==> src/rtl/mesm6_mem_arbiter_pkg.sv <==
// Shared types and defaults for the mesm6 instruction/data memory arbiter.
package mesm6_mem_arbiter_pkg;

  localparam int unsigned ARB_ADDR_W  = 15;
  localparam int unsigned ARB_DATA_W  = 48;
  localparam int unsigned ARB_TIMEOUT = 64;

  typedef enum logic [1:0] {
    ARB_IDLE  = 2'd0,
    ARB_D_ACC = 2'd1,
    ARB_I_ACC = 2'd2,
    ARB_DONE  = 2'd3
  } arb_state_t;

  // Request flags sampled in IDLE and held for the whole request pair
  typedef struct packed {
    logic need_d;
    logic need_i;
    logic we;
  } arb_req_t;

endpackage

==> src/rtl/mesm6_mem_arbiter.sv <==
// Serialises core ibus/dbus requests onto one single-port memory, data first,
// returning both done pulses together when a fetch and data access are joined.
module mesm6_mem_arbiter
  import mesm6_mem_arbiter_pkg::*;
#(
  parameter int unsigned ADDR_W  = ARB_ADDR_W,
  parameter int unsigned DATA_W  = ARB_DATA_W,
  parameter int unsigned TIMEOUT = ARB_TIMEOUT
) (
  input  logic              clk,
  input  logic              reset_n,
  input  logic              ibus_fetch,
  input  logic [ADDR_W-1:0] ibus_addr,
  output logic [DATA_W-1:0] ibus_input,
  output logic              ibus_done,
  input  logic              dbus_read,
  input  logic              dbus_write,
  input  logic [ADDR_W-1:0] dbus_addr,
  input  logic [DATA_W-1:0] dbus_output,
  output logic [DATA_W-1:0] dbus_input,
  output logic              dbus_done,
  output logic              mem_req,
  output logic              mem_we,
  output logic [ADDR_W-1:0] mem_addr,
  output logic [DATA_W-1:0] mem_wdata,
  input  logic [DATA_W-1:0] mem_rdata,
  input  logic              mem_ack,
  output logic              bus_err
);

  // Counter must be able to hold TIMEOUT itself
  localparam int unsigned WDOG_W = (TIMEOUT == 0) ? 1 : $clog2(TIMEOUT + 1);

  arb_state_t        r_state, w_state_nxt;
  arb_req_t          r_req, w_req_nxt;
  logic [ADDR_W-1:0] r_iaddr, w_iaddr_nxt, r_daddr, w_daddr_nxt;
  logic [DATA_W-1:0] r_wdata, w_wdata_nxt;
  logic [WDOG_W-1:0] r_wdog, w_wdog_nxt;

  logic              r_mem_req, w_mem_req_nxt, r_mem_we, w_mem_we_nxt;
  logic [ADDR_W-1:0] r_mem_addr, w_mem_addr_nxt;
  logic [DATA_W-1:0] r_mem_wdata, w_mem_wdata_nxt;
  logic [DATA_W-1:0] r_ibus_input, w_ibus_input_nxt, r_dbus_input, w_dbus_input_nxt;
  logic              r_ibus_done, w_ibus_done_nxt, r_dbus_done, w_dbus_done_nxt;
  logic              r_bus_err, w_bus_err_nxt;

  logic w_acc, w_expire, w_fin, w_conflict;

  assign w_acc      = (r_state == ARB_D_ACC) || (r_state == ARB_I_ACC);
  assign w_expire   = (TIMEOUT != 0) && (r_wdog == WDOG_W'(TIMEOUT));
  assign w_fin      = w_acc && (mem_ack || w_expire);
  assign w_conflict = dbus_read && dbus_write;

  always_ff @(posedge clk or negedge reset_n) begin
    if (!reset_n) r_state <= ARB_IDLE;
    else          r_state <= w_state_nxt;
  end

  always_comb begin
    w_state_nxt = r_state;
    unique case (r_state)
      ARB_IDLE: begin
        if (dbus_read || dbus_write) w_state_nxt = ARB_D_ACC;
        else if (ibus_fetch)         w_state_nxt = ARB_I_ACC;
      end
      ARB_D_ACC: if (w_fin) w_state_nxt = r_req.need_i ? ARB_I_ACC : ARB_DONE;
      ARB_I_ACC: if (w_fin) w_state_nxt = ARB_DONE;
      ARB_DONE:  w_state_nxt = ARB_IDLE;
      default:   w_state_nxt = ARB_IDLE;
    endcase
  end

  // Next values of every registered output, derived from the state being entered
  always_comb begin
    w_req_nxt   = r_req;
    w_iaddr_nxt = r_iaddr;
    w_daddr_nxt = r_daddr;
    w_wdata_nxt = r_wdata;
    if (r_state == ARB_IDLE) begin
      w_req_nxt.need_d = dbus_read | dbus_write;
      w_req_nxt.need_i = ibus_fetch;
      w_req_nxt.we     = dbus_write;
      w_iaddr_nxt      = ibus_addr;
      w_daddr_nxt      = dbus_addr;
      w_wdata_nxt      = dbus_output;
    end

    w_wdog_nxt = (!w_acc || w_fin) ? '0 : r_wdog + WDOG_W'(1);

    w_mem_req_nxt   = (w_state_nxt == ARB_D_ACC) || (w_state_nxt == ARB_I_ACC);
    w_mem_we_nxt    = (w_state_nxt == ARB_D_ACC) && w_req_nxt.we;
    w_mem_addr_nxt  = '0;
    w_mem_wdata_nxt = '0;
    if (w_state_nxt == ARB_D_ACC) begin
      w_mem_addr_nxt  = w_daddr_nxt;
      w_mem_wdata_nxt = w_wdata_nxt;
    end else if (w_state_nxt == ARB_I_ACC) begin
      w_mem_addr_nxt = w_iaddr_nxt;
    end

    w_ibus_done_nxt = (w_state_nxt == ARB_DONE) && w_req_nxt.need_i;
    w_dbus_done_nxt = (w_state_nxt == ARB_DONE) && w_req_nxt.need_d;

    // A watchdog-forced completion returns zero instead of stale bus data
    w_ibus_input_nxt = r_ibus_input;
    if ((r_state == ARB_I_ACC) && w_fin) w_ibus_input_nxt = mem_ack ? mem_rdata : '0;
    w_dbus_input_nxt = r_dbus_input;
    if ((r_state == ARB_D_ACC) && w_fin && !r_req.we)
      w_dbus_input_nxt = mem_ack ? mem_rdata : '0;

    w_bus_err_nxt = r_bus_err || (w_fin && !mem_ack) || ((r_state == ARB_IDLE) && w_conflict);
  end

  always_ff @(posedge clk or negedge reset_n) begin
    if (!reset_n) begin
      r_req   <= '0;
      r_iaddr <= '0;
      r_daddr <= '0;
      r_wdata <= '0;
      r_wdog  <= '0;
    end else begin
      r_req   <= w_req_nxt;
      r_iaddr <= w_iaddr_nxt;
      r_daddr <= w_daddr_nxt;
      r_wdata <= w_wdata_nxt;
      r_wdog  <= w_wdog_nxt;
    end
  end

  always_ff @(posedge clk or negedge reset_n) begin
    if (!reset_n) begin
      r_mem_req    <= 1'b0;
      r_mem_we     <= 1'b0;
      r_mem_addr   <= '0;
      r_mem_wdata  <= '0;
      r_ibus_input <= '0;
      r_dbus_input <= '0;
      r_ibus_done  <= 1'b0;
      r_dbus_done  <= 1'b0;
      r_bus_err    <= 1'b0;
    end else begin
      r_mem_req    <= w_mem_req_nxt;
      r_mem_we     <= w_mem_we_nxt;
      r_mem_addr   <= w_mem_addr_nxt;
      r_mem_wdata  <= w_mem_wdata_nxt;
      r_ibus_input <= w_ibus_input_nxt;
      r_dbus_input <= w_dbus_input_nxt;
      r_ibus_done  <= w_ibus_done_nxt;
      r_dbus_done  <= w_dbus_done_nxt;
      r_bus_err    <= w_bus_err_nxt;
    end
  end

  assign mem_req    = r_mem_req;
  assign mem_we     = r_mem_we;
  assign mem_addr   = r_mem_addr;
  assign mem_wdata  = r_mem_wdata;
  assign ibus_input = r_ibus_input;
  assign dbus_input = r_dbus_input;
  assign ibus_done  = r_ibus_done;
  assign dbus_done  = r_dbus_done;
  assign bus_err    = r_bus_err;

endmodule

==> config.mk <==
export PLATFORM = ihp-sg13g2
export DESIGN_NAME = mesm6_mem_arbiter
export DESIGN_NICKNAME = d
export VERILOG_FILES = /design/src/rtl/mesm6_mem_arbiter_pkg.sv /design/src/rtl/mesm6_mem_arbiter.sv
export SDC_FILE = /design/constraint.sdc
export NUM_CORES = 1
export LEC_CHECK = 0
export ABC_CLOCK_PERIOD_IN_PS = 3500
export BUFFER_PORTS_ARGS = -buffer_cell sg13g2_buf_2
export CORE_UTILIZATION = 45
export CTS_BUF_LIST = sg13g2_buf_8 sg13g2_buf_16
export CTS_CLUSTER_DIAMETER = 80
export CTS_CLUSTER_SIZE = 8
export DETAILED_ROUTE_END_ITERATION = 8
export HOLD_SLACK_MARGIN = 0.12
export PLACE_DENSITY_LB_ADDON = 0.08
export SYNTH_ARGS = -nofsm -noshare
export SYNTH_HDL_FRONTEND = slang
export SYNTH_SLANG_ARGS = --single-unit
==> constraint.sdc <==
create_clock -name clk -period 3.5 [get_ports clk]
set_input_delay 0.35 -clock clk [delete_from_list [all_inputs] [get_ports clk]]
set_output_delay 0.35 -clock clk [all_outputs]
set_load 0.005 [all_outputs]
Yosys cells after proc, flatten, opt, wreduce, memory -nomap -nowiden
Cells that the tools add are included.
{"block": "totals", "reg_bits": 254, "input_bits": 132, "output_inout_bits": 164, "wordCells": 62}
{"block": "op_classes", "n_addsub": 1, "n_eq_ne": 7, "mux": 15, "bitwise_logic": 1, "n_reduce_logical": 21}
{"operator": "two-way mux 48 bit", "count": 3}
{"operator": "two-way mux 15 bit", "count": 4}
{"operator": "logical AND 1 bit", "count": 10}
{"operator": "== test 2 bit, second input constant", "count": 4}
{"operator": "two-way mux 2 bit", "count": 4}
{"operator": "case mux 2 bit (4 select lines)", "count": 1}
{"operator": "adder 7 x 1 -> 7 bit, second input constant", "count": 1}
{"operator": "== test 7 bit, second input constant", "count": 1}
{"operator": "logical OR 1 bit", "count": 7}
{"operator": "two-way mux 7 bit", "count": 1}
{"operator": "== test 2 x 1 -> 1 bit, second input constant", "count": 2}
{"operator": "zero test 1 bit", "count": 3}
{"operator": "two-way mux 3 bit", "count": 1}
{"operator": "zero test 2 bit", "count": 1}
{"operator": "two-way mux 1 bit", "count": 1}
{"operator": "OR 1 bit", "count": 1}

Longest topological paths before layout
Gate-level depths: netlist (run 1).
{"block": "depth", "ltp_word": 8, "depth_mapped": 10, "ltp_nobuf": 5}

Worst setup path before layout (run 1)
Ideal clock, no wire load.
{"block": "synth_path", "path_type": "input to register", "startpoint": "input port mem_ack", "endpoint": "register r_mem_addr[10] (netlist: mem_addr[10])", "setup_ns": 0.122, "t_arrival_ns": 1.094, "required_time_ns": 3.378, "path_slack_ns": 2.284, "path_stages": 7, "path_buffers": 3, "path_cell_list": "buf_1 -> nand2b_1 -> o21ai_1 -> nand2_1 -> buf_4 -> buf_4 -> mux2_1"}
{"block": "synth_via", "elab_chain_len": 7, "word_cells_on_any_way": 9, "cone_classes": "2 x eq/ne; 5 x mux; 2 x reduce/logical"}
{"item": "from (decl)", "line": "mesm6_mem_arbiter.sv:27", "rtl": "input logic mem_ack,"}
{"item": "logical OR 1 bit *", "line": "mesm6_mem_arbiter.sv:51", "rtl": "assign w_fin = w_acc && (mem_ack || w_expire);"}
{"item": "logical AND 1 bit *", "line": "mesm6_mem_arbiter.sv:51"}
{"item": "two-way mux 2 bit, on equally long branches", "line": "mesm6_mem_arbiter.sv:67, mesm6_mem_arbiter.sv:66"}
{"item": "case mux 2 bit (4 select lines) *", "line": "mesm6_mem_arbiter.sv:61", "rtl": "unique case (r_state)"}
{"item": "via w_state_nxt[0]", "line": "mesm6_mem_arbiter.sv:34", "rtl": "arb_state_t r_state, w_state_nxt;"}
{"item": "== test 2 bit", "line": "mesm6_mem_arbiter.sv:97", "rtl": "end else if (w_state_nxt == ARB_I_ACC) begin"}
{"item": "two-way mux 15 bit", "line": "mesm6_mem_arbiter.sv:97"}
{"item": "two-way mux 15 bit *", "line": "mesm6_mem_arbiter.sv:94", "rtl": "if (w_state_nxt == ARB_D_ACC) begin"}
{"item": "via w_mem_addr_nxt[10]", "line": "mesm6_mem_arbiter.sv:41", "rtl": "logic [ADDR_W-1:0] r_mem_addr, w_mem_addr_nxt;"}
{"item": "to (signal assigned)", "line": "mesm6_mem_arbiter.sv:144", "rtl": "r_mem_addr <= w_mem_addr_nxt;"}
{"item": "to (decl)", "line": "mesm6_mem_arbiter.sv:41"}
Mark *: on every way through the listed nets, which the timed path passes. The rest lies on a longest branch.
A chain may end at the register's enable or synchronous reset.

Worst setup path after layout (run 1)
{"block": "layout_path", "startpoint": "register r_state[1]", "endpoint": "register r_mem_wdata[21] (netlist: mem_wdata[21])"}
{"block": "layout_via", "word_cells_on_any_way": 14, "cone_classes": "4 x eq/ne; 7 x mux; 3 x reduce/logical"}
{"item": "from (decl)", "line": "mesm6_mem_arbiter.sv:34"}
{"item": "from (signal assigned)", "line": "mesm6_mem_arbiter.sv:56", "rtl": "else r_state <= w_state_nxt;"}
{"item": "zero test 2 bit", "line": "mesm6_mem_arbiter.sv:79", "rtl": "if (r_state == ARB_IDLE) begin"}
{"item": "two-way mux 48 bit", "line": "mesm6_mem_arbiter.sv:79"}
{"item": "via w_wdata_nxt[21]", "line": "mesm6_mem_arbiter.sv:37", "rtl": "logic [DATA_W-1:0] r_wdata, w_wdata_nxt;"}
{"item": "two-way mux 48 bit", "line": "mesm6_mem_arbiter.sv:94"}
{"item": "via w_mem_wdata_nxt[21]", "line": "mesm6_mem_arbiter.sv:42", "rtl": "logic [DATA_W-1:0] r_mem_wdata, w_mem_wdata_nxt;"}
{"item": "to (signal assigned)", "line": "mesm6_mem_arbiter.sv:145", "rtl": "r_mem_wdata <= w_mem_wdata_nxt;"}
{"item": "to (decl)", "line": "mesm6_mem_arbiter.sv:42"}
The timed path passes the listed nets, and every way through them passes these cells.

==> results of run 1 <==
critical path, cell delays in order (launching register included):
cell and delay, ns:
sg13g2_dfrbpq_1 0.23, sg13g2_or2_1 0.11, sg13g2_buf_1 0.21, sg13g2_buf_1 0.22
sg13g2_buf_1 0.21, sg13g2_buf_1 0.25, sg13g2_buf_1 0.29, sg13g2_mux2_1 0.23
sg13g2_and2_1 0.08
flip-flops by register name, indices dropped and copies added, names as in the netlist, 2 cells and up:
register,count
dbus_input,48
ibus_input,48
mem_addr,15
mem_wdata,48
r_daddr,15
r_iaddr,15
r_req,3
r_state,2
r_wdata,48
r_wdog,7
per-stage QoR:
| step | cell area, um^2 | worst slack [ns] |
|---|---|---|
| global placement | 20700 | 1.56 |
| finish | 22400 | 1.55 |
| floorplan | 17800 | 2.28 |
| global route | 22400 | 1.38 |
| CTS | 22400 | 1.51 |
| detailed placement | 20700 | 1.52 |
area by class of cell:
cell class / instances / area (um^2) / share of cell area, %
Sequential cell: 254 / 12400 / 55.6
Multi-Input combinational cell: 466 / 4860 / 21.7
Timing Repair Buffer: 395 / 3400 / 15.2
Clock buffer: 41 / 1660 / 7.43
Inverter: 3 / 16.3 / 0.0729
Clock inverter: 1 / 7.26 / 0.0324
metal layers:
metal / vias to the layer above / track usage (%) / wire, um
Metal1: 3543 / - / -
Metal3: 50 / 14.7 / 17600
Metal5: - / 0 / 3
Metal2: 3004 / 20.3 / 18300
Metal4: 2 / 0 / 592
synthesized netlist by cell type:
library cell,instances
sg13g2_dfrbpq_1,254
sg13g2_nand2_1,149
sg13g2_o21ai_1,99
sg13g2_mux2_1,95
sg13g2_and2_1,64
sg13g2_buf_2,23
sg13g2_buf_1,21
sg13g2_nor2b_1,17
sg13g2_nor2_1,15
sg13g2_buf_4,6
sg13g2_a21oi_1,5
sg13g2_nand3_1,4
sg13g2_xor2_1,4
sg13g2_and3_1,3
sg13g2_inv_1,3
sg13g2_nand2b_1,3
sg13g2_xnor2_1,3
sg13g2_a21oi_2,1
sg13g2_a221oi_1,1
sg13g2_buf_8,1
sg13g2_nand3b_1,1
sg13g2_nor3_2,1
sg13g2_or2_1,1
worst max-delay path by stage:
| stage | slack, ns | endpoint | cells past startpoint |
|---|---|---|---|
| after detailed placement | 1.52 | mem_wdata[8] | 8 |
| after floorplan | 2.28 | mem_addr[10] | 7 |
| after global routing | 1.38 | mem_wdata[21] | 8 |
| after CTS | 1.51 | mem_wdata[21] | 8 |
| final | 1.55 | mem_wdata[21] | 8 |
| after global placement | 1.56 | mem_wdata[23] | 8 |
power by group through the flow:
stage          Sequential (mW)  Combinational (mW)  Clock (mW)
3_3_place_gp              6.08                2.50           0
2_1_floorplan             5.99                1.55           0
5_1_grt                   6.12                2.79        2.44
4_1_cts                   6.05                2.55        2.35
3_5_place_dp              6.06                2.56           0
6_report                  6.04                2.50        2.32
cell families (layout without fill, tap and decap cells):
family                    Yosys count  after routing  synth area share [%]
buffers and inverters              54            440                  2.74
xor gates and xnor gates            7              7                 0.571
DFF                               254            254                  69.9
AOI/OAI and AO/OA                 106            106                  5.47
and+or+nand+nor                   258            258                  11.6
muxes                              95             95                  9.69
==> metrics.json, run 1 <==
{
  "worst_setup_path_startpoint": {"value": "r_state[1]"},
  "ys.warnings.count": {"value": 1},
  "worst_reg_to_reg_path_cell_count": {"value": 8},
  "place.detailed.instances": {"value": 1118},
  "tritoncts": {"value": "done"},
  "core_region_area": {"value": 0.0390, "unit": "mm^2"},
  "grt_overflow": {"value": 0},
  "share_clk_of_total_power": {"value": 21.3, "unit": "%"},
  "initial_core_util": {"value": 45.7, "unit": "%"},
  "tapCellCount": {"value": 0},
  "critPathMaxFanout": {"value": 8},
  "max_slew_margin": {"value": 82.3, "unit": "%"},
  "pins_over_their_fanout_limit": {"value": 0},
  "setup-violations-final": {"value": 0},
  "clkLatencyLatePin": {"value": 0.29, "unit": "ns"},
  "die_h": {"value": 234, "unit": "um"},
  "postCtsSetupRepairBufs": {"value": 0},
  "finalNetCount": {"value": 1293},
  "route.detailed.wl_per_inst": {"value": 31.5, "unit": "um"},
  "syn-cell-area": {"value": 0.0178, "unit": "mm^2"},
  "cts_repair_resize_count": {"value": 0},
  "rows": {"value": 52},
  "worst_setup_path_start_kind": {"value": "flip-flop"},
  "finalClockSkew": {"value": 0.00679, "unit": "ns"},
  "holdCritPathClass": {"value": "input port to flip-flop"},
  "grt.total_usage": {"value": 8.63, "unit": "%"},
  "mostFrequentLayoutCells": {"value": "sg13g2_buf_2 (296), sg13g2_dfrbpq_1 (254), sg13g2_nand2_1 (149)"},
  "detailedPlacementHpwl": {"value": 29000, "unit": "um"},
  "sw_frac_of_total": {"value": 21.1, "unit": "%"},
  "drtAntennaViolNets": {"value": 0},
  "drt_drc_violations_left": {"value": 0},
  "cts_buffer_depth": {"value": 3},
  "timing.critical_path.required": {"value": 3.67, "unit": "ns"},
  "io_buffer_count": {"value": 295},
  "power-per-cell-area": {"value": 485, "unit": "mW/mm^2"},
  "combinational_fraction_of_design_power": {"value": 23.0, "unit": "%"},
  "area_growth": {"value": 25.9, "unit": "%"},
  "synth.top_cell.area_share": {"value": 69.9, "unit": "%"},
  "clk_root_buffer_cell": {"value": "sg13g2_buf_8"},
  "synth_cells": {"value": 774},
  "worst_slew_pin_slew": {"value": 0.443, "unit": "ns"},
  "num_antenna_cells": {"value": 0},
  "min_delay_endpoint": {"value": "ibus_input[40]"},
  "synth.avg_cell_area": {"value": 23.0, "unit": "um^2"},
  "vias_per_cell": {"value": 5.69},
  "status": {"value": "finished, final reports clean"},
  "postSynthNetCount": {"value": 906},
  "holdWs": {"value": 0.251, "unit": "ns"},
  "post_synth_num_cell_types": {"value": 23},
  "cts.reportedPaths.clkPinSlew": {"value": 0.02, "unit": "ns"},
  "cts_max_level": {"value": 3},
  "die_area": {"value": 0.0547, "unit": "mm^2"},
  "crit_type": {"value": "flip-flop to flip-flop"},
  "final_util": {"value": 57.5, "unit": "%"},
  "grt_pass1_vias": {"value": 7315},
  "startpoint_of_the_worst_register_to_register_path": {"value": "r_state[1]"},
  "grt_setup_unrepaired": {"value": "no"},
  "post_layout_total_power": {"value": 10.9, "unit": "mW"},
  "die_width": {"value": 234, "unit": "um"},
  "synth.ff_latch_count": {"value": 254},
  "worst_hold_path.num_cells": {"value": 3},
  "start_point_of_the_worst_hold_path": {"value": "mem_rdata[40]"},
  "grt_pass1_wl": {"value": 54100, "unit": "um"},
  "io_pins": {"value": 296},
  "cts_sink_count": {"value": 254},
  "power.switching": {"value": 2.29, "unit": "mW"},
  "nFillCells": {"value": 2032},
  "cp_data_arrival_time": {"value": 2.12, "unit": "ns"},
  "drt-initial-drc-count": {"value": 290},
  "drtPass1Iterations": {"value": 4},
  "max_cap_viol": {"value": 0},
  "finalWeightedCongestion": {"value": 0.542},
  "timing_hold_violations_final": {"value": 0},
  "power.leakage": {"value": 1200, "unit": "nW"},
  "peakVddDrop": {"value": 0.0132, "unit": "V"},
  "power.sequential.fraction": {"value": 55.6, "unit": "%"},
  "cell_type_contributing_the_most_total_cell_area_after_synthesis": {"value": "sg13g2_dfrbpq_1"},
  "postCtsHoldBufs": {"value": 0},
  "shortest_clock_period_the_worst_path_allows_after_layout": {"value": 1.95, "unit": "ns"},
  "final.setup.tns": {"value": 0, "unit": "ns"},
  "layout_worst_path_cycle_share": {"value": 55.6, "unit": "%"},
  "drive_above_1_share": {"value": 29.3, "unit": "%"},
  "r2r-end": {"value": "mem_wdata[21]"},
  "final_max_slew_viol_count": {"value": 0},
  "layout.cells.most_common": {"value": "sg13g2_buf_2"},
  "max_clock_freq": {"value": 514, "unit": "MHz"},
  "route.vias.total": {"value": 6599},
  "grt_max_degree": {"value": 9},
  "routed_wire_length": {"value": 36500, "unit": "um"},
  "worst_setup_path_end_kind": {"value": "flip-flop"},
  "synth_seq_area_share": {"value": 69.9, "unit": "%"},
  "cts-buffers-inserted": {"value": 41},
  "power.internal": {"value": 8.57, "unit": "mW"},
  "synthTopCellsByArea": {"value": "sg13g2_dfrbpq_1 (70%), sg13g2_mux2_1 (9.7%), sg13g2_nand2_1 (6.1%)"},
  "final_cell_count_no_fill": {"value": 1160},
  "antenna_found_initial": {"value": 0},
  "worst-r2r-setup-slack": {"value": 1.55, "unit": "ns"}
}
No activity file was read; power rests on OpenSTA's default activity.
==> run 2: changes to the inputs <==
--- a/config.mk
+++ b/config.mk
@@ -5,7 +5,7 @@
 export SDC_FILE = /design/constraint.sdc
 export NUM_CORES = 1
 export LEC_CHECK = 0
-export ABC_CLOCK_PERIOD_IN_PS = 3500
+export ABC_CLOCK_PERIOD_IN_PS = 1700
 export BUFFER_PORTS_ARGS = -buffer_cell sg13g2_buf_2
 export CORE_UTILIZATION = 45
 export CTS_BUF_LIST = sg13g2_buf_8 sg13g2_buf_16
==> constraint.sdc (replaced) <==
create_clock -name clk -period 1.7 [get_ports clk]
set_input_delay 0.17 -clock clk [delete_from_list [all_inputs] [get_ports clk]]
set_output_delay 0.17 -clock clk [all_outputs]
set_load 0.005 [all_outputs]
==> run 2 against run 1 <==
  * Final cell count up 14%
  * Clock power up 140%
  * Sequential cell count unchanged
  * Die area unchanged
  * Cell area up 12%
  * Critical path type is now input port to flip-flop
  * Largest power group unchanged
  * Highest routed layer unchanged
==> metrics.json, run 2 (same netlist as run 1, synthesis figures left out) <==
{
  "sw_frac_of_total": {"value": 20.9, "unit": "%", "change": "was 21.1%"},
  "final.setup.tns": {"value": 0, "unit": "ns", "change": "unchanged"},
  "layout.cells.most_common": {"value": "sg13g2_buf_2", "change": "unchanged"},
  "finalWorstSetupSlack": {"value": 0.282, "unit": "ns", "change": "was 1.55 ns"},
  "die_area": {"value": 0.0547, "unit": "mm^2", "change": "unchanged"},
  "startpoint_of_the_worst_register_to_register_path": {"value": "r_wdog[4]", "change": "was r_state[1]"},
  "worst_path_slowest_cell": {"value": "sg13g2_dlygate4sd3_1", "change": "was sg13g2_buf_1"},
  "drt_drc_violations_left": {"value": 0, "change": "unchanged"},
  "clk_root_buffer_cell": {"value": "sg13g2_buf_8", "change": "unchanged"},
  "preCtsSetupSlack": {"value": 0.279, "unit": "ns", "change": "was 1.52 ns"},
  "shortest_clock_period_the_worst_path_allows_after_layout": {"value": 1.42, "unit": "ns"},
  "grt_pass1_vias": {"value": 7974, "change": "was 7315"},
  "timing.critical_path.required": {"value": 1.89, "unit": "ns", "change": "was 3.67 ns"},
  "final_cell_count_no_fill": {"value": 1324, "change": "was 1160"},
  "power-per-cell-area": {"value": 936, "unit": "mW/mm^2", "change": "was 485 mW/mm^2"},
  "finalNetCount": {"value": 1448, "change": "was 1293"},
  "grt_setup_unrepaired": {"value": "no", "change": "unchanged"},
  "grt_pass1_wl": {"value": 57500, "unit": "um", "change": "was 54100 um"},
  "nFillCells": {"value": 1746, "change": "was 2032"},
  "io_buffer_count": {"value": 295, "change": "unchanged"},
  "critPathMaxFanout": {"value": 8, "change": "unchanged"},
  "pins_over_their_fanout_limit": {"value": 0, "change": "unchanged"},
  "final_max_slew_viol_count": {"value": 0, "change": "unchanged"},
  "clkLatencyLatePin": {"value": 0.30, "unit": "ns", "change": "was 0.29 ns"},
  "cts.reportedPaths.clkPinSlew": {"value": 0.02, "unit": "ns", "change": "about the same"},
  "routed_wire_length": {"value": 38000, "unit": "um", "change": "was 36500 um"},
  "start_point_of_the_worst_hold_path": {"value": "mem_ack", "change": "was mem_rdata[40]"},
  "crit_chain": {"value": "dlygate4sd3_1, buf_2, nor2_1, a21oi_1, a221oi_1, buf_2, buf_1, buf_2, and2_1, mux2_1", "change": "was or2_1, buf_1, buf_1, buf_1, buf_1, buf_1, mux2_1, and2_1"},
  "vias_per_cell": {"value": 5.42, "change": "was 5.69"},
  "combinational_fraction_of_design_power": {"value": 23.1, "unit": "%", "change": "was 23.0%"},
  "power.internal": {"value": 18.6, "unit": "mW", "change": "was 8.57 mW"},
  "cts-buffers-inserted": {"value": 42, "change": "was 41"},
  "cts_sink_count": {"value": 254, "change": "unchanged"},
  "cp_common_cell": {"value": "sg13g2_buf_2", "change": "was sg13g2_buf_1"},
  "place_area": {"value": 0.0210, "unit": "mm^2", "change": "was 0.0207 mm^2"},
  "drive_above_1_share": {"value": 27.5, "unit": "%", "change": "was 29.3%"},
  "worst_setup_path_startpoint": {"value": "dbus_write", "change": "was r_state[1]"},
  "worst_setup_path_start_kind": {"value": "input port", "change": "was flip-flop"},
  "num_antenna_cells": {"value": 0, "change": "unchanged"},
  "power.sequential.fraction": {"value": 52.8, "unit": "%", "change": "was 55.6%"},
  "holdCritPathClass": {"value": "input port to flip-flop", "change": "unchanged"},
  "core_region_area": {"value": 0.0390, "unit": "mm^2", "change": "unchanged"},
  "share_clk_of_total_power": {"value": 24.1, "unit": "%", "change": "was 21.3%"},
  "cp_data_arrival_time": {"value": 1.60, "unit": "ns", "change": "was 2.12 ns"},
  "initial_core_util": {"value": 45.7, "unit": "%", "change": "unchanged"},
  "finalClockSkew": {"value": 0.00816, "unit": "ns", "change": "was 0.00679 ns"},
  "max_cap_viol": {"value": 0, "change": "unchanged"},
  "status": {"value": "finished, final reports clean", "change": "unchanged"},
  "max_slew_margin": {"value": 84.5, "unit": "%", "change": "was 82.3%"},
  "area_growth": {"value": 41.5, "unit": "%", "change": "was 25.9%"},
  "tapCellCount": {"value": 0, "change": "unchanged"},
  "grt_max_degree": {"value": 9, "change": "unchanged"},
  "slowest_delay": {"value": 0.37, "unit": "ns", "change": "was 0.29 ns"},
  "timing_hold_violations_final": {"value": 0, "change": "unchanged"},
  "cts_buffer_depth": {"value": 3, "change": "unchanged"},
  "max_clock_freq": {"value": 705, "unit": "MHz"},
  "rows": {"value": 52, "change": "unchanged"},
  "r2r-end": {"value": "mem_addr[6]", "change": "was mem_wdata[21]"},
  "mostFrequentLayoutCells": {"value": "sg13g2_buf_2 (306), sg13g2_dfrbpq_1 (254), sg13g2_nand2_1 (149)", "change": "was sg13g2_buf_2 (296), sg13g2_dfrbpq_1 (254), sg13g2_nand2_1 (149)"},
  "grt_overflow": {"value": 0, "change": "unchanged"},
  "route.detailed.wl_per_inst": {"value": 28.7, "unit": "um", "change": "was 31.5 um"},
  "drtAntennaViolNets": {"value": 0, "change": "unchanged"},
  "cts_max_level": {"value": 3, "change": "unchanged"},
  "drt-initial-drc-count": {"value": 305, "change": "was 290"},
  "drtPass1Iterations": {"value": 4, "change": "unchanged"},
  "grt.total_usage": {"value": 9.06, "unit": "%", "change": "was 8.63%"},
  "route.vias.total": {"value": 7177, "change": "was 6599"},
  "worst_slew_pin_slew": {"value": 0.388, "unit": "ns", "change": "was 0.443 ns"},
  "worst_reg_to_reg_path_cell_count": {"value": 8, "change": "unchanged"},
  "place.detailed.instances": {"value": 1142, "change": "was 1118"},
  "worst_setup_path_end_kind": {"value": "flip-flop", "change": "unchanged"},
  "layout_worst_path_cycle_share": {"value": 83.4, "unit": "%"},
  "die_h": {"value": 234, "unit": "um", "change": "unchanged"},
  "final_cell_area": {"value": 0.0252, "unit": "mm^2", "change": "was 0.0224 mm^2"},
  "peakVddDrop": {"value": 0.0153, "unit": "V", "change": "was 0.0132 V"},
  "setup-violations-final": {"value": 0, "change": "unchanged"},
  "detailedPlacementHpwl": {"value": 28800, "unit": "um", "change": "was 29000 um"},
  "power.switching": {"value": 4.93, "unit": "mW", "change": "was 2.29 mW"},
  "worst-r2r-setup-slack": {"value": 0.30, "unit": "ns", "change": "was 1.55 ns"},
  "crit_type": {"value": "input port to flip-flop", "change": "was flip-flop to flip-flop"},
  "finalWeightedCongestion": {"value": 0.543, "change": "was 0.542"},
  "final_util": {"value": 64.6, "unit": "%", "change": "was 57.5%"},
  "tritoncts": {"value": "done", "change": "unchanged"},
  "cts_repair_resize_count": {"value": 0, "change": "unchanged"},
  "antenna_found_initial": {"value": 0, "change": "unchanged"},
  "die_width": {"value": 234, "unit": "um", "change": "unchanged"},
  "io_pins": {"value": 296, "change": "unchanged"},
  "power.leakage": {"value": 1110, "unit": "nW", "change": "was 1200 nW"},
  "crit_end": {"value": "mem_addr[6]", "change": "was mem_wdata[21]"}
}
==> run 2: changes by cell type in the layout (fill, tap and decap cells not counted), sizes merged <==
cell,before,now
dlygate4sd3,0,130
buf,436,470
==> run 2: worst max-delay path, delay by kind of cell <==
kind / cells / cell delay (ns)
AOI/OAI and AO/OA: 2 / 0.23
buffers and inverters: 5 / 0.88
muxes: 1 / 0.09
and+or+nand+nor: 2 / 0.22
==> run 2: through the flow <==
step	hold WS, ns	total power [mW]
2_1_floorplan	0.267	15.5
3_3_place_gp	0.270	17.8
3_5_place_dp	0.275	17.8
4_1_cts	0.166	23.7
5_1_grt	0.175	24.6
6_report	0.182	23.6
==> run 2: area by class of cell <==
| class | count | area (um^2) | area share (%) |
|---|---|---|---|
| Inverter | 3 | 16.3 | 0.0648 |
| Sequential cell | 254 | 12400 | 49.4 |
| Multi-Input combinational cell | 466 | 4860 | 19.3 |
| Timing Repair Buffer | 549 | 5780 | 22.9 |
| Clock buffer | 51 | 2070 | 8.24 |
| Clock inverter | 1 | 10.9 | 0.0432 |
==> run 2: worst min-delay path by stage <==
stage               slack, ns  depth (start not counted)        endpoint
CTS                      0.17                          4         bus_err
floorplan                0.27                          0         bus_err
finish                   0.18                          4         bus_err
global placement         0.27                          2   ibus_input[0]
global route             0.18                          4         bus_err
detailed placement       0.27                          2  ibus_input[22]
==> run 2: power groups by stage <==
| stage | clock network (mW) | logic, mW | registers, mW |
|---|---|---|---|
| floorplan | 0 | 3.19 | 12.3 |
| global placement | 0 | 5.22 | 12.5 |
| detailed placement | 0 | 5.32 | 12.5 |
| CTS | 5.74 | 5.50 | 12.5 |
| global route | 5.95 | 6.05 | 12.6 |
| finish | 5.68 | 5.44 | 12.5 |
==> run 2: repair_timing <==
action / CTS / global route
setup buffers: 0 / 0
hold endpoints to repair: 186 / 0
hold buffers: 130 / 0
==> run 2: layer usage <==
layer | routed length (um) | global-route usage, %
Metal4 | 526 | 0
Metal5 | 18 | 0
Metal3 | 17700 | 14.9
Metal2 | 19700 | 22.0
==> run 3: changes to the inputs <==
--- a/config.mk
+++ b/config.mk
@@ -5,7 +5,7 @@
 export SDC_FILE = /design/constraint.sdc
 export NUM_CORES = 1
 export LEC_CHECK = 0
-export ABC_CLOCK_PERIOD_IN_PS = 1700
+export ABC_CLOCK_PERIOD_IN_PS = 1300
 export BUFFER_PORTS_ARGS = -buffer_cell sg13g2_buf_2
 export CORE_UTILIZATION = 45
 export CTS_BUF_LIST = sg13g2_buf_8 sg13g2_buf_16
==> constraint.sdc (replaced) <==
create_clock -name clk -period 1.3 [get_ports clk]
set_input_delay 0.13 -clock clk [delete_from_list [all_inputs] [get_ports clk]]
set_output_delay 0.13 -clock clk [all_outputs]
set_load 0.005 [all_outputs]
==> run 3 against run 2 <==
  * Routed wire length hardly changed
  * Cell area hardly changed
  * Hold slack got worse by 0.011 ns
  * Critical path depth unchanged
  * Sequential share of layout area about the same
  * First-iteration DRC count shrank 19%
  * Utilization grew 0.051 points
  * Combinational power grew 41%
==> metrics.json, run 3 (same netlist as run 1, synthesis figures left out) <==
{
  "status": {"value": "finished, final reports clean", "change": "unchanged"},
  "drt_drc_violations_left": {"value": 0, "change": "unchanged"},
  "finalWeightedCongestion": {"value": 0.547, "change": "was 0.543"},
  "critPathMaxFanout": {"value": 7, "change": "was 8"},
  "detailedPlacementHpwl": {"value": 28800, "unit": "um", "change": "about the same"},
  "drive_above_1_share": {"value": 29.7, "unit": "%", "change": "was 27.5%"},
  "area.sequential": {"value": 0.0124, "unit": "mm^2", "change": "about the same"},
  "finalWorstSetupSlack": {"value": 0.0554, "unit": "ns", "change": "was 0.282 ns"},
  "route.detailed.wl_per_inst": {"value": 28.4, "unit": "um", "change": "was 28.7 um"},
  "grt.total_usage": {"value": 8.93, "unit": "%", "change": "was 9.06%"},
  "worst_setup_path_start_kind": {"value": "input port", "change": "unchanged"},
  "route.vias.total": {"value": 7248, "change": "was 7177"},
  "layout_worst_path_cycle_share": {"value": 95.7, "unit": "%"},
  "nFillCells": {"value": 1805, "change": "was 1746"},
  "clkLatencyLatePin": {"value": 0.29, "unit": "ns", "change": "was 0.30 ns"},
  "grt_max_degree": {"value": 9, "change": "unchanged"},
  "max_slew_margin": {"value": 90.9, "unit": "%", "change": "was 84.5%"},
  "io_buffer_count": {"value": 295, "change": "unchanged"},
  "num_antenna_cells": {"value": 0, "change": "unchanged"},
  "metal3_wirelength": {"value": 17800, "unit": "um", "change": "was 17700 um"},
  "vias_per_cell": {"value": 5.43, "change": "was 5.42"},
  "routed_wire_length": {"value": 38000, "unit": "um", "change": "about the same"},
  "holdCritPathClass": {"value": "input port to flip-flop", "change": "unchanged"},
  "tapCellCount": {"value": 0, "change": "unchanged"},
  "grt_pass1_vias": {"value": 7959, "change": "was 7974"},
  "io_pins": {"value": 296, "change": "unchanged"},
  "grt_overflow": {"value": 0, "change": "unchanged"},
  "peakVddDrop": {"value": 0.0428, "unit": "V", "change": "was 0.0153 V"},
  "preCtsSetupSlack": {"value": 0.00127, "unit": "ns", "change": "was 0.279 ns"},
  "cts_sink_count": {"value": 254, "change": "unchanged"},
  "final_util": {"value": 64.7, "unit": "%", "change": "was 64.6%"},
  "area_of_the_multi_input_gates": {"value": 0.00488, "unit": "mm^2", "change": "was 0.00486 mm^2"},
  "core_region_area": {"value": 0.0390, "unit": "mm^2", "change": "unchanged"},
  "shortest_clock_period_the_worst_path_allows_after_layout": {"value": 1.24, "unit": "ns"},
  "setup-violations-final": {"value": 0, "change": "unchanged"},
  "drtPass1Iterations": {"value": 4, "change": "unchanged"},
  "die_h": {"value": 234, "unit": "um", "change": "unchanged"},
  "cts.reportedPaths.clkPinSlew": {"value": 0.02, "unit": "ns", "change": "about the same"},
  "max_clock_freq": {"value": 803, "unit": "MHz"},
  "cts_max_level": {"value": 3, "change": "unchanged"},
  "grt_pass1_wl": {"value": 56600, "unit": "um", "change": "was 57500 um"},
  "finalClockSkew": {"value": 0.00893, "unit": "ns", "change": "was 0.00816 ns"},
  "die_width": {"value": 234, "unit": "um", "change": "unchanged"},
  "mostFrequentLayoutCells": {"value": "sg13g2_buf_2 (321), sg13g2_dfrbpq_1 (252), sg13g2_nand2_1 (148)", "change": "was sg13g2_buf_2 (306), sg13g2_dfrbpq_1 (254), sg13g2_nand2_1 (149)"},
  "crit_chain": {"value": "dlygate4sd3_1, nor2_2, buf_2, a21oi_1, o21ai_1, a21oi_2, buf_8, buf_1, buf_1, and2_1", "change": "was dlygate4sd3_1, buf_2, nor2_1, a21oi_1, a221oi_1, buf_2, buf_1, buf_2, and2_1, mux2_1"},
  "die_area": {"value": 0.0547, "unit": "mm^2", "change": "unchanged"},
  "pins_over_their_fanout_limit": {"value": 0, "change": "unchanged"},
  "antenna_found_initial": {"value": 0, "change": "unchanged"},
  "rows": {"value": 52, "change": "unchanged"},
  "timing_hold_violations_final": {"value": 0, "change": "unchanged"},
  "worst_path_slowest_cell": {"value": "sg13g2_dlygate4sd3_1", "change": "unchanged"},
  "power-per-cell-area": {"value": 1200, "unit": "mW/mm^2", "change": "was 936 mW/mm^2"},
  "metal4_length": {"value": 253, "unit": "um", "change": "was 526 um"},
  "power.leakage": {"value": 1090, "unit": "nW", "change": "was 1110 nW"},
  "clk_root_buffer_cell": {"value": "sg13g2_buf_8", "change": "unchanged"},
  "worst_slew_pin_slew": {"value": 0.227, "unit": "ns", "change": "was 0.388 ns"},
  "cp_common_cell": {"value": "sg13g2_buf_1", "change": "was sg13g2_buf_2"},
  "tritoncts": {"value": "done", "change": "unchanged"},
  "slowest_delay": {"value": 0.41, "unit": "ns", "change": "was 0.37 ns"},
  "worst-r2r-setup-slack": {"value": 0.07, "unit": "ns", "change": "was 0.30 ns"},
  "detail_route.wirelength.metal2": {"value": 20000, "unit": "um", "change": "was 19700 um"},
  "cts_buffer_depth": {"value": 3, "change": "unchanged"},
  "crit_type": {"value": "input port to flip-flop", "change": "unchanged"},
  "initial_core_util": {"value": 45.7, "unit": "%", "change": "unchanged"},
  "max_cap_viol": {"value": 0, "change": "unchanged"},
  "grt_setup_unrepaired": {"value": "yes", "change": "was no"},
  "post_layout_total_power": {"value": 30.2, "unit": "mW", "change": "was 23.6 mW"},
  "area_growth": {"value": 41.6, "unit": "%", "change": "was 41.5%"},
  "timing.critical_path.required": {"value": 1.47, "unit": "ns", "change": "was 1.89 ns"},
  "cp_data_arrival_time": {"value": 1.41, "unit": "ns", "change": "was 1.60 ns"},
  "worst_setup_path_end_kind": {"value": "flip-flop", "change": "unchanged"},
  "drtAntennaViolNets": {"value": 0, "change": "unchanged"},
  "layout.cells.most_common": {"value": "sg13g2_buf_2", "change": "unchanged"},
  "final_max_slew_viol_count": {"value": 0, "change": "unchanged"},
  "finalNetCount": {"value": 1468, "change": "was 1448"},
  "cts-buffers-inserted": {"value": 41, "change": "was 42"},
  "drt-initial-drc-count": {"value": 248, "change": "was 305"}
}
-- run 3: changes by cell type in the layout (fill, tap and decap cells not counted), moves of 2 or more --
cell             delta
sg13g2_buf_2       +15
sg13g2_buf_1       -14
sg13g2_buf_4       +11
sg13g2_buf_16       -8
sg13g2_buf_8        +8
sg13g2_dfrbpq_1     -2
sg13g2_dfrbpq_2     +2
-- run 3: stage by stage --
step	std cells	hold slack, ns	area [um^2]	setup TNS (ns)
after floorplan	774	0.227	17800	0
after global placement	1159	0.272	21300	0
after detailed placement	1159	0.275	21300	0
after CTS	1331	0.162	25100	0
after global routing	1335	0.174	25200	-0.289
final	1335	0.171	25200	0
-- run 3: cell type report --
cell class,instances,share of cell area (%)
sequential,254,49.4
timing repair buffer,570,24.6
multi-input combinational,466,19.4
clock buffer,41,6.60
inverter,3,0.0648
clock inverter,1,0.0288
-- run 3: timing repair --
action	CTS	global route
hold buffers	129	0
setup buffers	1	5
endpoints found under the hold margin	226	0
endpoints found under the setup margin	7	55
pin swaps	0	5
gates resized for setup	1	23
-- run 3: worst paths after layout --
path | cells after the start | start | to
min reg2reg | 2 | dbus_input[19] | dbus_input[19]
max reg2reg | 8 | r_wdog[3] | mem_wdata[32]
max | 10 | dbus_write | mem_wdata[32]
max in group asynchronous | 3 | reset_n | r_wdata[44]
min | 4 | dbus_read | r_req[2]
min in group asynchronous | 2 | reset_n | r_wdata[31]
-- run 3: power breakdown --
| part | internal, mW | switching [mW] |
|---|---|---|
| clock network | 4.08 | 2.14 |
| registers | 15.4 | 0.883 |
| logic | 4.36 | 3.30 |
| total | 23.8 | 6.32 |
-- run 3: routing by layer --
metal,global-route usage [%],part of all wire [%]
Metal5,0,0
Metal4,0.0479,0.67
Metal3,15.0,47
Metal2,21.3,53
-- run 3: worst max-delay path: cells and delay by family --
kind | cells | cell delay (ns)
and+or+nand+nor | 2 | 0.14
buffers and inverters | 5 | 0.77
AOI/OAI and AO/OA | 3 | 0.37
